==> src/rtl/cpu_defines.sv <==
`default_nettype none
// ============================================================================
// cpu_defines -- shared MEM-stage encodings: memory ops, FSM states, lanes.
// Rev 1.0
// ============================================================================
package cpu_defines;

    localparam logic [3:0] MEM_OP_NONE = 4'd0;
    localparam logic [3:0] MEM_OP_LB   = 4'd1;
    localparam logic [3:0] MEM_OP_LBU  = 4'd2;
    localparam logic [3:0] MEM_OP_LH   = 4'd3;
    localparam logic [3:0] MEM_OP_LHU  = 4'd4;
    localparam logic [3:0] MEM_OP_LW   = 4'd5;
    localparam logic [3:0] MEM_OP_SB   = 4'd6;
    localparam logic [3:0] MEM_OP_SH   = 4'd7;
    localparam logic [3:0] MEM_OP_SW   = 4'd8;

    typedef enum logic [1:0] {
        ST_IDLE = 2'd0,
        ST_BUSY = 2'd1,
        ST_DONE = 2'd2
    } mem_state_t;

    localparam logic [3:0] BE_BYTE0   = 4'b0001;
    localparam logic [3:0] BE_HALF_LO = 4'b0011;
    localparam logic [3:0] BE_HALF_HI = 4'b1100;
    localparam logic [3:0] BE_WORD    = 4'b1111;

    function automatic logic op_is_load(input logic [3:0] op);
        return (op >= MEM_OP_LB) && (op <= MEM_OP_LW);
    endfunction

    function automatic logic op_is_store(input logic [3:0] op);
        return (op >= MEM_OP_SB) && (op <= MEM_OP_SW);
    endfunction

endpackage
`default_nettype wire

==> src/rtl/mem_load_extract.sv <==
`default_nettype none
// ============================================================================
// mem_load_extract -- byte/halfword lane select with sign or zero extension.
// Rev 1.0
// ============================================================================
module mem_load_extract
    import cpu_defines::*;
(
    input  logic [3:0]  operation,
    input  logic [1:0]  addr_low,
    input  logic [31:0] word,
    output logic [31:0] data
);

    logic [7:0]  w_byte;
    logic [15:0] w_half;

    always_comb begin
        w_byte = word[7:0];
        case (addr_low)
            2'd0: w_byte = word[7:0];
            2'd1: w_byte = word[15:8];
            2'd2: w_byte = word[23:16];
            2'd3: w_byte = word[31:24];
            default: w_byte = word[7:0];
        endcase
        w_half = addr_low[1] ? word[31:16] : word[15:0];
    end

    always_comb begin
        data = word;
        case (operation)
            MEM_OP_LB:  data = {{24{w_byte[7]}}, w_byte};
            MEM_OP_LBU: data = {24'd0, w_byte};
            MEM_OP_LH:  data = {{16{w_half[15]}}, w_half};
            MEM_OP_LHU: data = {16'd0, w_half};
            default:    data = word;
        endcase
    end

endmodule
`default_nettype wire

==> src/rtl/stage_mem.sv <==
`default_nettype none
// ============================================================================
// stage_mem -- MIPS memory-access stage: bus handshake, stall and WB triple.
// Rev 1.0
// ============================================================================
module stage_mem
    import cpu_defines::*;
#(
    parameter int unsigned TIMEOUT_CYCLES = 255
) (
    input  logic        clock,
    input  logic        reset,
    input  logic        mem_register_write_enable,
    input  logic [4:0]  mem_register_write_address,
    input  logic [31:0] mem_register_write_data,
    input  logic [3:0]  mem_operation,
    input  logic [31:0] mem_store_data,
    output logic        wb_register_write_enable,
    output logic [4:0]  wb_register_write_address,
    output logic [31:0] wb_register_write_data,
    output logic        stall_request,
    output logic        address_error,
    output logic        bus_error,
    output logic        bus_request,
    output logic        bus_write,
    output logic [31:0] bus_address,
    output logic [3:0]  bus_byte_enable,
    output logic [31:0] bus_write_data,
    input  logic        bus_ready,
    input  logic [31:0] bus_read_data
);

    localparam bit          TIMEOUT_EN   = (TIMEOUT_CYCLES != 0);
    localparam logic [15:0] TIMEOUT_LAST = 16'(TIMEOUT_CYCLES - 1);

    mem_state_t  r_state;
    logic        r_bus_request;
    logic        r_bus_write;
    logic [31:0] r_bus_address;
    logic [3:0]  r_bus_byte_enable;
    logic [31:0] r_bus_write_data;
    logic [31:0] r_read_data;
    logic        r_bus_error;
    logic [15:0] r_count;

    logic [31:0] w_addr;
    logic        w_is_load;
    logic        w_is_store;
    logic        w_is_mem;
    logic        w_misaligned;
    logic        w_start;
    logic [3:0]  w_be;
    logic [31:0] w_wdata;
    logic [31:0] w_load_data;

    assign w_addr     = mem_register_write_data;
    assign w_is_load  = op_is_load(mem_operation);
    assign w_is_store = op_is_store(mem_operation);
    assign w_is_mem   = w_is_load | w_is_store;
    assign w_start    = (r_state == ST_IDLE) && w_is_mem && !w_misaligned;

    always_comb begin
        w_misaligned = 1'b0;
        w_be         = 4'b0000;
        w_wdata      = 32'd0;
        case (mem_operation)
            MEM_OP_LB, MEM_OP_LBU: begin
                w_be = BE_BYTE0 << w_addr[1:0];
            end
            MEM_OP_SB: begin
                w_be    = BE_BYTE0 << w_addr[1:0];
                w_wdata = {4{mem_store_data[7:0]}};
            end
            MEM_OP_LH, MEM_OP_LHU: begin
                w_misaligned = w_addr[0];
                w_be         = w_addr[1] ? BE_HALF_HI : BE_HALF_LO;
            end
            MEM_OP_SH: begin
                w_misaligned = w_addr[0];
                w_be         = w_addr[1] ? BE_HALF_HI : BE_HALF_LO;
                w_wdata      = {2{mem_store_data[15:0]}};
            end
            MEM_OP_LW: begin
                w_misaligned = (w_addr[1:0] != 2'b00);
                w_be         = BE_WORD;
            end
            MEM_OP_SW: begin
                w_misaligned = (w_addr[1:0] != 2'b00);
                w_be         = BE_WORD;
                w_wdata      = mem_store_data;
            end
            default: ;
        endcase
    end

    // EX/MEM is frozen while stalled, so DONE can extract from the live op/address.
    mem_load_extract u_extract (
        .operation (mem_operation),
        .addr_low  (w_addr[1:0]),
        .word      (r_read_data),
        .data      (w_load_data)
    );

    always_ff @(posedge clock) begin
        if (!reset) begin
            r_state           <= ST_IDLE;
            r_bus_request     <= 1'b0;
            r_bus_write       <= 1'b0;
            r_bus_address     <= 32'd0;
            r_bus_byte_enable <= 4'd0;
            r_bus_write_data  <= 32'd0;
            r_read_data       <= 32'd0;
            r_bus_error       <= 1'b0;
            r_count           <= 16'd0;
        end else begin
            case (r_state)
                ST_IDLE: begin
                    if (w_start) begin
                        r_bus_request     <= 1'b1;
                        r_bus_write       <= w_is_store;
                        r_bus_address     <= {w_addr[31:2], 2'b00};
                        r_bus_byte_enable <= w_be;
                        r_bus_write_data  <= w_wdata;
                        r_bus_error       <= 1'b0;
                        r_count           <= 16'd0;
                        r_state           <= ST_BUSY;
                    end
                end
                ST_BUSY: begin
                    // Ready takes priority over a timeout landing in the same cycle.
                    if (bus_ready) begin
                        r_read_data   <= bus_read_data;
                        r_bus_request <= 1'b0;
                        r_state       <= ST_DONE;
                    end else begin
                        r_count <= r_count + 16'd1;
                        if (TIMEOUT_EN && (r_count == TIMEOUT_LAST)) begin
                            r_bus_request <= 1'b0;
                            r_bus_error   <= 1'b1;
                            r_state       <= ST_DONE;
                        end
                    end
                end
                ST_DONE: begin
                    r_bus_error <= 1'b0;
                    r_state     <= ST_IDLE;
                end
                default: r_state <= ST_IDLE;
            endcase
        end
    end

    always_comb begin
        wb_register_write_enable  = mem_register_write_enable;
        wb_register_write_address = mem_register_write_address;
        wb_register_write_data    = mem_register_write_data;
        stall_request             = 1'b0;
        address_error             = 1'b0;
        bus_error                 = 1'b0;
        case (r_state)
            ST_IDLE: begin
                if (w_is_mem) begin
                    wb_register_write_enable = 1'b0;
                    if (w_misaligned) begin
                        address_error = 1'b1;
                    end else begin
                        stall_request = 1'b1;
                    end
                end
            end
            ST_BUSY: begin
                stall_request            = 1'b1;
                wb_register_write_enable = 1'b0;
            end
            ST_DONE: begin
                if (r_bus_error) begin
                    bus_error                = 1'b1;
                    wb_register_write_enable = 1'b0;
                end else if (w_is_load) begin
                    wb_register_write_data = w_load_data;
                end
            end
            default: ;
        endcase
    end

    assign bus_request     = r_bus_request;
    assign bus_write       = r_bus_write;
    assign bus_address     = r_bus_address;
    assign bus_byte_enable = r_bus_byte_enable;
    assign bus_write_data  = r_bus_write_data;

endmodule
`default_nettype wire

==> config.mk <==
export PLATFORM = ihp-sg13g2
export DESIGN_NAME = stage_mem
export DESIGN_NICKNAME = d
export VERILOG_FILES = /design/src/rtl/cpu_defines.sv /design/src/rtl/mem_load_extract.sv /design/src/rtl/stage_mem.sv
export SDC_FILE = /design/constraint.sdc
export NUM_CORES = 1
export LEC_CHECK = 0
export BUFFER_PORTS_ARGS = -buffer_cell sg13g2_buf_1
export CORE_MARGIN = 20
export CORE_UTILIZATION = 33
export DETAILED_ROUTE_END_ITERATION = 16
export SETUP_SLACK_MARGIN = 0.02
export SYNTH_ARGS = -nofsm -noshare
export SYNTH_HDL_FRONTEND = slang
export SYNTH_SLANG_ARGS = --single-unit
==> constraint.sdc <==
create_clock -name clock -period 1.35 [get_ports clock]
set_clock_uncertainty 0.05 [all_clocks]
set_input_delay 0 -clock clock [delete_from_list [all_inputs] [get_ports clock]]
set_output_delay 0 -clock clock [all_outputs]
set_load 0.02 [all_outputs]
==> results of run 1 <==
per-stage QoR:
step                      worst slack [ns]  instances  utilization, %  instance area, sq um  setup TNS (ns)
after global routing                -0.220       1417            49.3                 20000           -5.99
after floorplan                      0.192        989               -                 14500               0
final                               -0.146       1417            49.3                 20000           -2.82
after CTS                           -0.117       1402            48.3                 19600           -2.88
after global placement              0.0455       1232            39.4                 16000               0
after detailed placement            0.0190       1232            39.4                 16000               0
cell type report:
cell class	instances	area, sq um	area share (%)
Multi-Input combinational cell	559	6170	30.9
Sequential cell	119	5840	29.2
Timing Repair Buffer	470	5060	25.3
Tie cell	121	878	4.39
Clock inverter	9	49.0	0.245
Clock buffer	49	1500	7.52
Inverter	90	492	2.46
worst max-delay path, delay by kind of cell, from the launching register on:
| kind | cells | cell delay [ns] |
|---|---|---|
| and+or+nand+nor | 3 | 0.39 |
| AOI/OAI and AO/OA | 2 | 0.14 |
| buffers and inverters | 3 | 0.36 |
| DFF | 1 | 0.18 |
cells in the mapped netlist (23+ instances only):
master / count / share of area, %
buf_2: 23 / 1.5
inv_1: 89 / 3.6
nor3_1: 66 / 4.4
dfrbpq_1: 119 / 43
nand2_1: 37 / 2.0
and2_1: 41 / 2.7
a21o_1: 44 / 4.1
a22oi_1: 56 / 4.5
nand3_1: 37 / 2.5
buf_1: 47 / 2.5
a21oi_1: 82 / 5.5
mux2_1: 54 / 7.2
o21ai_1: 41 / 2.7
cells by family after synthesis:
family	count (synthesis)	synth area share [%]
buffers and inverters	190	12.6
multiplexers	55	7.48
other	2	0.107
flip-flops	119	42.9
AND/OR/NAND/NOR	268	18.8
AO/OA/AOI/OAI	232	17.7
XOR/XNOR	4	0.427
registers in the layout, indices dropped and copies added, names as in the netlist:
| name | cells |
|---|---|
| bus_write_data | 32 |
| r_read_data | 32 |
| bus_address | 30 |
| r_count | 16 |
| bus_byte_enable | 4 |
| r_state | 2 |
| bus_request | 1 |
| bus_write | 1 |
| r_bus_error | 1 |
final timing paths:
check	from	endpoint	slack (ns)
max	r_state[0]	wb_register_write_data[12]	-0.15
max reg2reg	r_state[0]	r_read_data[20]	0.05
min reg2reg	bus_write_data[30]	bus_write_data[30]	0.24
min	reset	bus_byte_enable[2]	0.02
layer usage:
layer   vias to the layer above  global-route usage, %  part of all wire (%)
Metal5                        -                      0                     0
Metal3                      268                   13.1                    42
Metal4                        0                  0.111                   4.4
Metal1                     4099                      -                     -
Metal2                     3724                   22.3                    53
repair_timing:
item | in CTS | in global routing
endpoints found under the setup margin | 34 | 87
endpoints found under the hold margin | 107 | 0
gates resized for setup | 75 | 34
setup buffers | 12 | 16
hold buffers | 100 | 0
pin swaps | 12 | 19
power groups by stage:
stage                     clock network (W)  registers [W]  logic [W]
final                               0.00498        0.00508    0.00145
after global routing                0.00524        0.00509    0.00158
after CTS                           0.00503        0.00508    0.00139
after detailed placement                  0        0.00511    0.00116
after global placement                    0        0.00511    0.00115
after floorplan                           0        0.00516   0.000716
==> results.cfg, run 1 <==
[run]
cap_violations = 0

[yosys]
synth.avg_cell_area_sq_um = 15.6
ys_types = 38
yosysWarnings = 1
syn_inst = 870
seq_area_frac_synth_pct = 42.9
synth-main-ff-cell = dfrbpq_1
synth-seq-cells = 119
synth_area_sq_um = 13600

[worst_setup_path]
critical_path_arrival_ns = 1.45
slowest_stage = dfrbpq_2
reg2regPathDepth = 8
cp-start-kind = flop
crit_path_end_kind = primary output
critPathKind = reg2out
worstPathMaxFanout = 5
slowest_delay_ns = 0.18
worstPathCellList = or2_1 -> nor4_2 -> buf_2 -> nand2_2 -> buf_8 -> a21oi_2 -> a22oi_1 -> buf_2
cp_common_cell = buf_2
cp_data_required_time_ns = 1.30

[placed_design]
dp_hpwl_um = 29200
place_congestion = 0.590
portBuffers = 207

[clocking]
cts.sinks = 119
htree_levels = 5
tritoncts = done
cts_buffers = 49
cts_buffer_depth = 3
clkTransAtPathRegs_ns = 0.02
root_buffer = buf_8
clock_latency_ns = 0.37

[power_and_ir_drop]
powerDensity_nw_per_um2 = 576
irDropWorstVdd_uv = 25500
pwr-share-clk_pct = 43.3
p_leak_nw = 1440
pwr-share-comb_pct = 12.6
swShare_pct = 20.0
total_power_w = 0.0115
p_int_w = 0.00921
p_switching_w = 0.00230
pwr-share-seq_pct = 44.1

[layout]
most-common-layout-cells = 279 x buf_1, 119 x tiehi, 116 x dfrbpq_1, 100 x dlygate4sd3_1, 98 x inv_1
fillers = 2311
diodes = 0
syn2layout_area_growth_pct = 46.9
fin_nets = 1519
drive_gt1_share_pct = 12.1
final_common_cell = buf_1

[timing]
fmax_mhz = 669
worst_pin_slew_ns = 0.270
drv_fanout = 1
hold_viol = 0
hold_slack_ns = 0.0199
slew_headroom_pct = 89.2
report.final.slew_viol_count = 0
min_period_ns = 1.50
layout_setup_ws_ns = -0.146
rsz0062_at_grt = yes
period_share_pct = 111
report.final.setup_viol = 32

[floorplanning]
num_rows = 53
die_area_sq_um = 59100
tap_cells = 0
start_util_pct = 33.5
die_height_um = 243
core-area_sq_um = 40600
die_w_um = 243
boundaryPins = 220

[status]
violations = fanout limit, setup timing
status = finished, violations left

[grt]
grt_pass1_wl_um = 58100
antenna_found_initial = 0
grt_usage_pct = 8.64
grt_pass1_vias = 8063
grt_overflow = 0
grt_max_degree = 17

[detailed_routing]
metal2_length_um = 21000
dr_wl_metal3_um = 16800
vias = 8091
drt_iter0_drc = 496
wire_per_inst_um = 27.9
viasPerCell = 5.71
remaining_drc_errors = 0
routed-wl-metal4_um = 1720
first_pass_iters = 5
final_antenna_net_count = 0
wirelength_um = 39500

[worst_hold_path]
worstHoldPathType = in2reg
holdPathStages = 4
(Power assumes the default switching activity.)
==> run 2: changes to the inputs <==
--- a/config.mk
+++ b/config.mk
@@ -6,7 +6,7 @@
 export NUM_CORES = 1
 export LEC_CHECK = 0
 export BUFFER_PORTS_ARGS = -buffer_cell sg13g2_buf_1
-export CORE_MARGIN = 20
+export CORE_MARGIN = 24
 export CORE_UTILIZATION = 33
 export DETAILED_ROUTE_END_ITERATION = 16
 export SETUP_SLACK_MARGIN = 0.02
==> run 2 against run 1 <==
Net effect: the flow still finishes with violations (fanout limit, setup timing); sequential power hardly changed; clock power hardly changed; final area fell by 1.4%; worst setup slack better by 0.0079 ns; via count decreased by 2.0%; largest power group unchanged; non-clock buffer count decreased by 4; die area up 6.7%; critical path type unchanged; hold slack improved by 0.050 ns.
==> results.cfg, run 2 (synthesis gave the netlist of run 1 again) <==
[timing]
tns_ns = -2.92
min_period_ns = 1.49
report.final.setup_viol = 32
report.final.slew_viol_count = 0
drv_fanout = 1
slew_headroom_pct = 89.0
worst_pin_slew_ns = 0.275
fmax_mhz = 672
rsz0062_at_grt = yes
layout_setup_ws_ns = -0.138
hold_viol = 0
period_share_pct = 110

[detailed_routing]
metal2_length_um = 20800
dr_wl_metal3_um = 17000
viasPerCell = 5.61
wire_per_inst_um = 27.9
remaining_drc_errors = 0
first_pass_iters = 4
final_antenna_net_count = 0
top_layer = Metal4
wirelength_um = 39400
vias = 7932
drt_iter0_drc = 465
routed-wl-metal4_um = 1600

[layout]
fin_util_pct = 48.5
multi_input_area_sq_um = 6130
diodes = 0
regArea_sq_um = 5840
syn2layout_area_growth_pct = 44.9
final_common_cell = buf_1
fillers = 2381
fin_nets = 1515
most-common-layout-cells = 279 x buf_1, 119 x tiehi, 114 x dfrbpq_1, 104 x dlygate4sd3_1, 98 x inv_1
drive_gt1_share_pct = 11.3

[floorplanning]
die_height_um = 251
die_w_um = 251
boundaryPins = 220
die_area_sq_um = 63000
tap_cells = 0
start_util_pct = 33.4
core-area_sq_um = 40700
num_rows = 53

[power_and_ir_drop]
powerDensity_nw_per_um2 = 581
p_leak_nw = 1450
irDropWorstVdd_uv = 11600

[run]
cap_violations = 0

[worst_setup_path]
cp-start-kind = flop
cp_data_required_time_ns = 1.30
reg2reg_from = r_state[0]
cp-startpoint = r_state[0]
worstPathMaxFanout = 7
r2r_setup_slack_ns = 0.07
critPathKind = reg2out
crit_path_end_kind = primary output
reg2regPathDepth = 8
critical_path_arrival_ns = 1.44
crit_end = wb_register_write_data[0]
reg2reg_to = bus_write_data[9]

[clocking]
root_buffer = buf_8
cts_buffers = 49
cts_buffer_depth = 3
tritoncts = done
clkTransAtPathRegs_ns = 0.02
htree_levels = 5
cts.sinks = 119
clock_latency_ns = 0.37

[placed_design]
place_congestion = 0.570
portBuffers = 207
dp_hpwl_um = 29900

[status]
status = finished, violations left
violations = fanout limit, setup timing

[grt]
grt_pass1_wl_um = 58000
grt_usage_pct = 8.17
antenna_found_initial = 0
grt_overflow = 0
grt_max_degree = 17
grt_pass1_vias = 8031

[worst_hold_path]
worstHoldPathType = in2reg
[run 2: cell types whose count changed in the layout (fill, tap and decap cells not counted), sizes merged]
cell         before  now
dlygate4sd3     100  104
buf             419  411
[run 2: critical path: stages (launching register included)]
cell	delay [ns]
dfrbpq_2	0.18
or2_1	0.12
or4_1	0.24
buf_2	0.11
buf_8	0.09
a22oi_1	0.10
o21ai_1	0.10
buf_2	0.13
[run 2: where the power goes]
group	switching, W	internal (W)
Combinational	0.000764	0.000644
Clock	0.00144	0.00353
Sequential	0.0000703	0.00500
[run 2: layout make-up]
class,instances,share of cell area (%)
sequential,119,29.6
multi-input combinational,559,31.1
inverter,90,2.49
tie,121,4.45
timing repair buffer,466,24.5
clock buffer,49,7.63
clock inverter,9,0.248
[run 2: worst min path at each step]
| stage | start | endpoint | slack [ns] | depth (start not counted) |
|---|---|---|---|---|
| final | mem_register_write_data[1] | bus_byte_enable[2] | 0.07 | 4 |
| after global routing | mem_register_write_data[1] | bus_byte_enable[2] | 0.06 | 4 |
| after CTS | mem_register_write_data[1] | bus_byte_enable[2] | 0.06 | 4 |
| after detailed placement | mem_register_write_address[0] | wb_register_write_address[0] | -0.05 | 0 |
| after global placement | mem_register_write_address[0] | wb_register_write_address[0] | -0.05 | 0 |
| after floorplan | mem_register_write_address[0] | wb_register_write_address[0] | 0.04 | 1 |
[run 2: per-stage QoR]
step / setup WS [ns] / power, W / cells / area (sq um) / hold WS [ns]
detailed placement: 0.0156 / 0.00626 / 1228 / 15900 / -0.0499
finish: -0.138 / 0.0115 / 1413 / 19700 / 0.0696
CTS: -0.146 / 0.0115 / 1402 / 19500 / 0.0578
global placement: 0.0515 / 0.00625 / 1228 / 15900 / -0.0499
global route: -0.221 / 0.0118 / 1413 / 19700 / 0.0642
floorplan: 0.192 / 0.00588 / 989 / 14500 / 0.0414
[run 2: repair_timing]
item,in CTS,in global routing
hold buffers,104,0
gates resized for setup,67,18
hold endpoints to repair,107,0
endpoints found under the setup margin,33,89
pin swaps,26,12
setup buffers,12,12
[run 2: metal layers]
layer,vias up,global-route usage (%)
Metal1,4083,-
Metal2,3618,20.4
Metal3,231,12.8
Metal4,0,0.383
Metal5,-,0
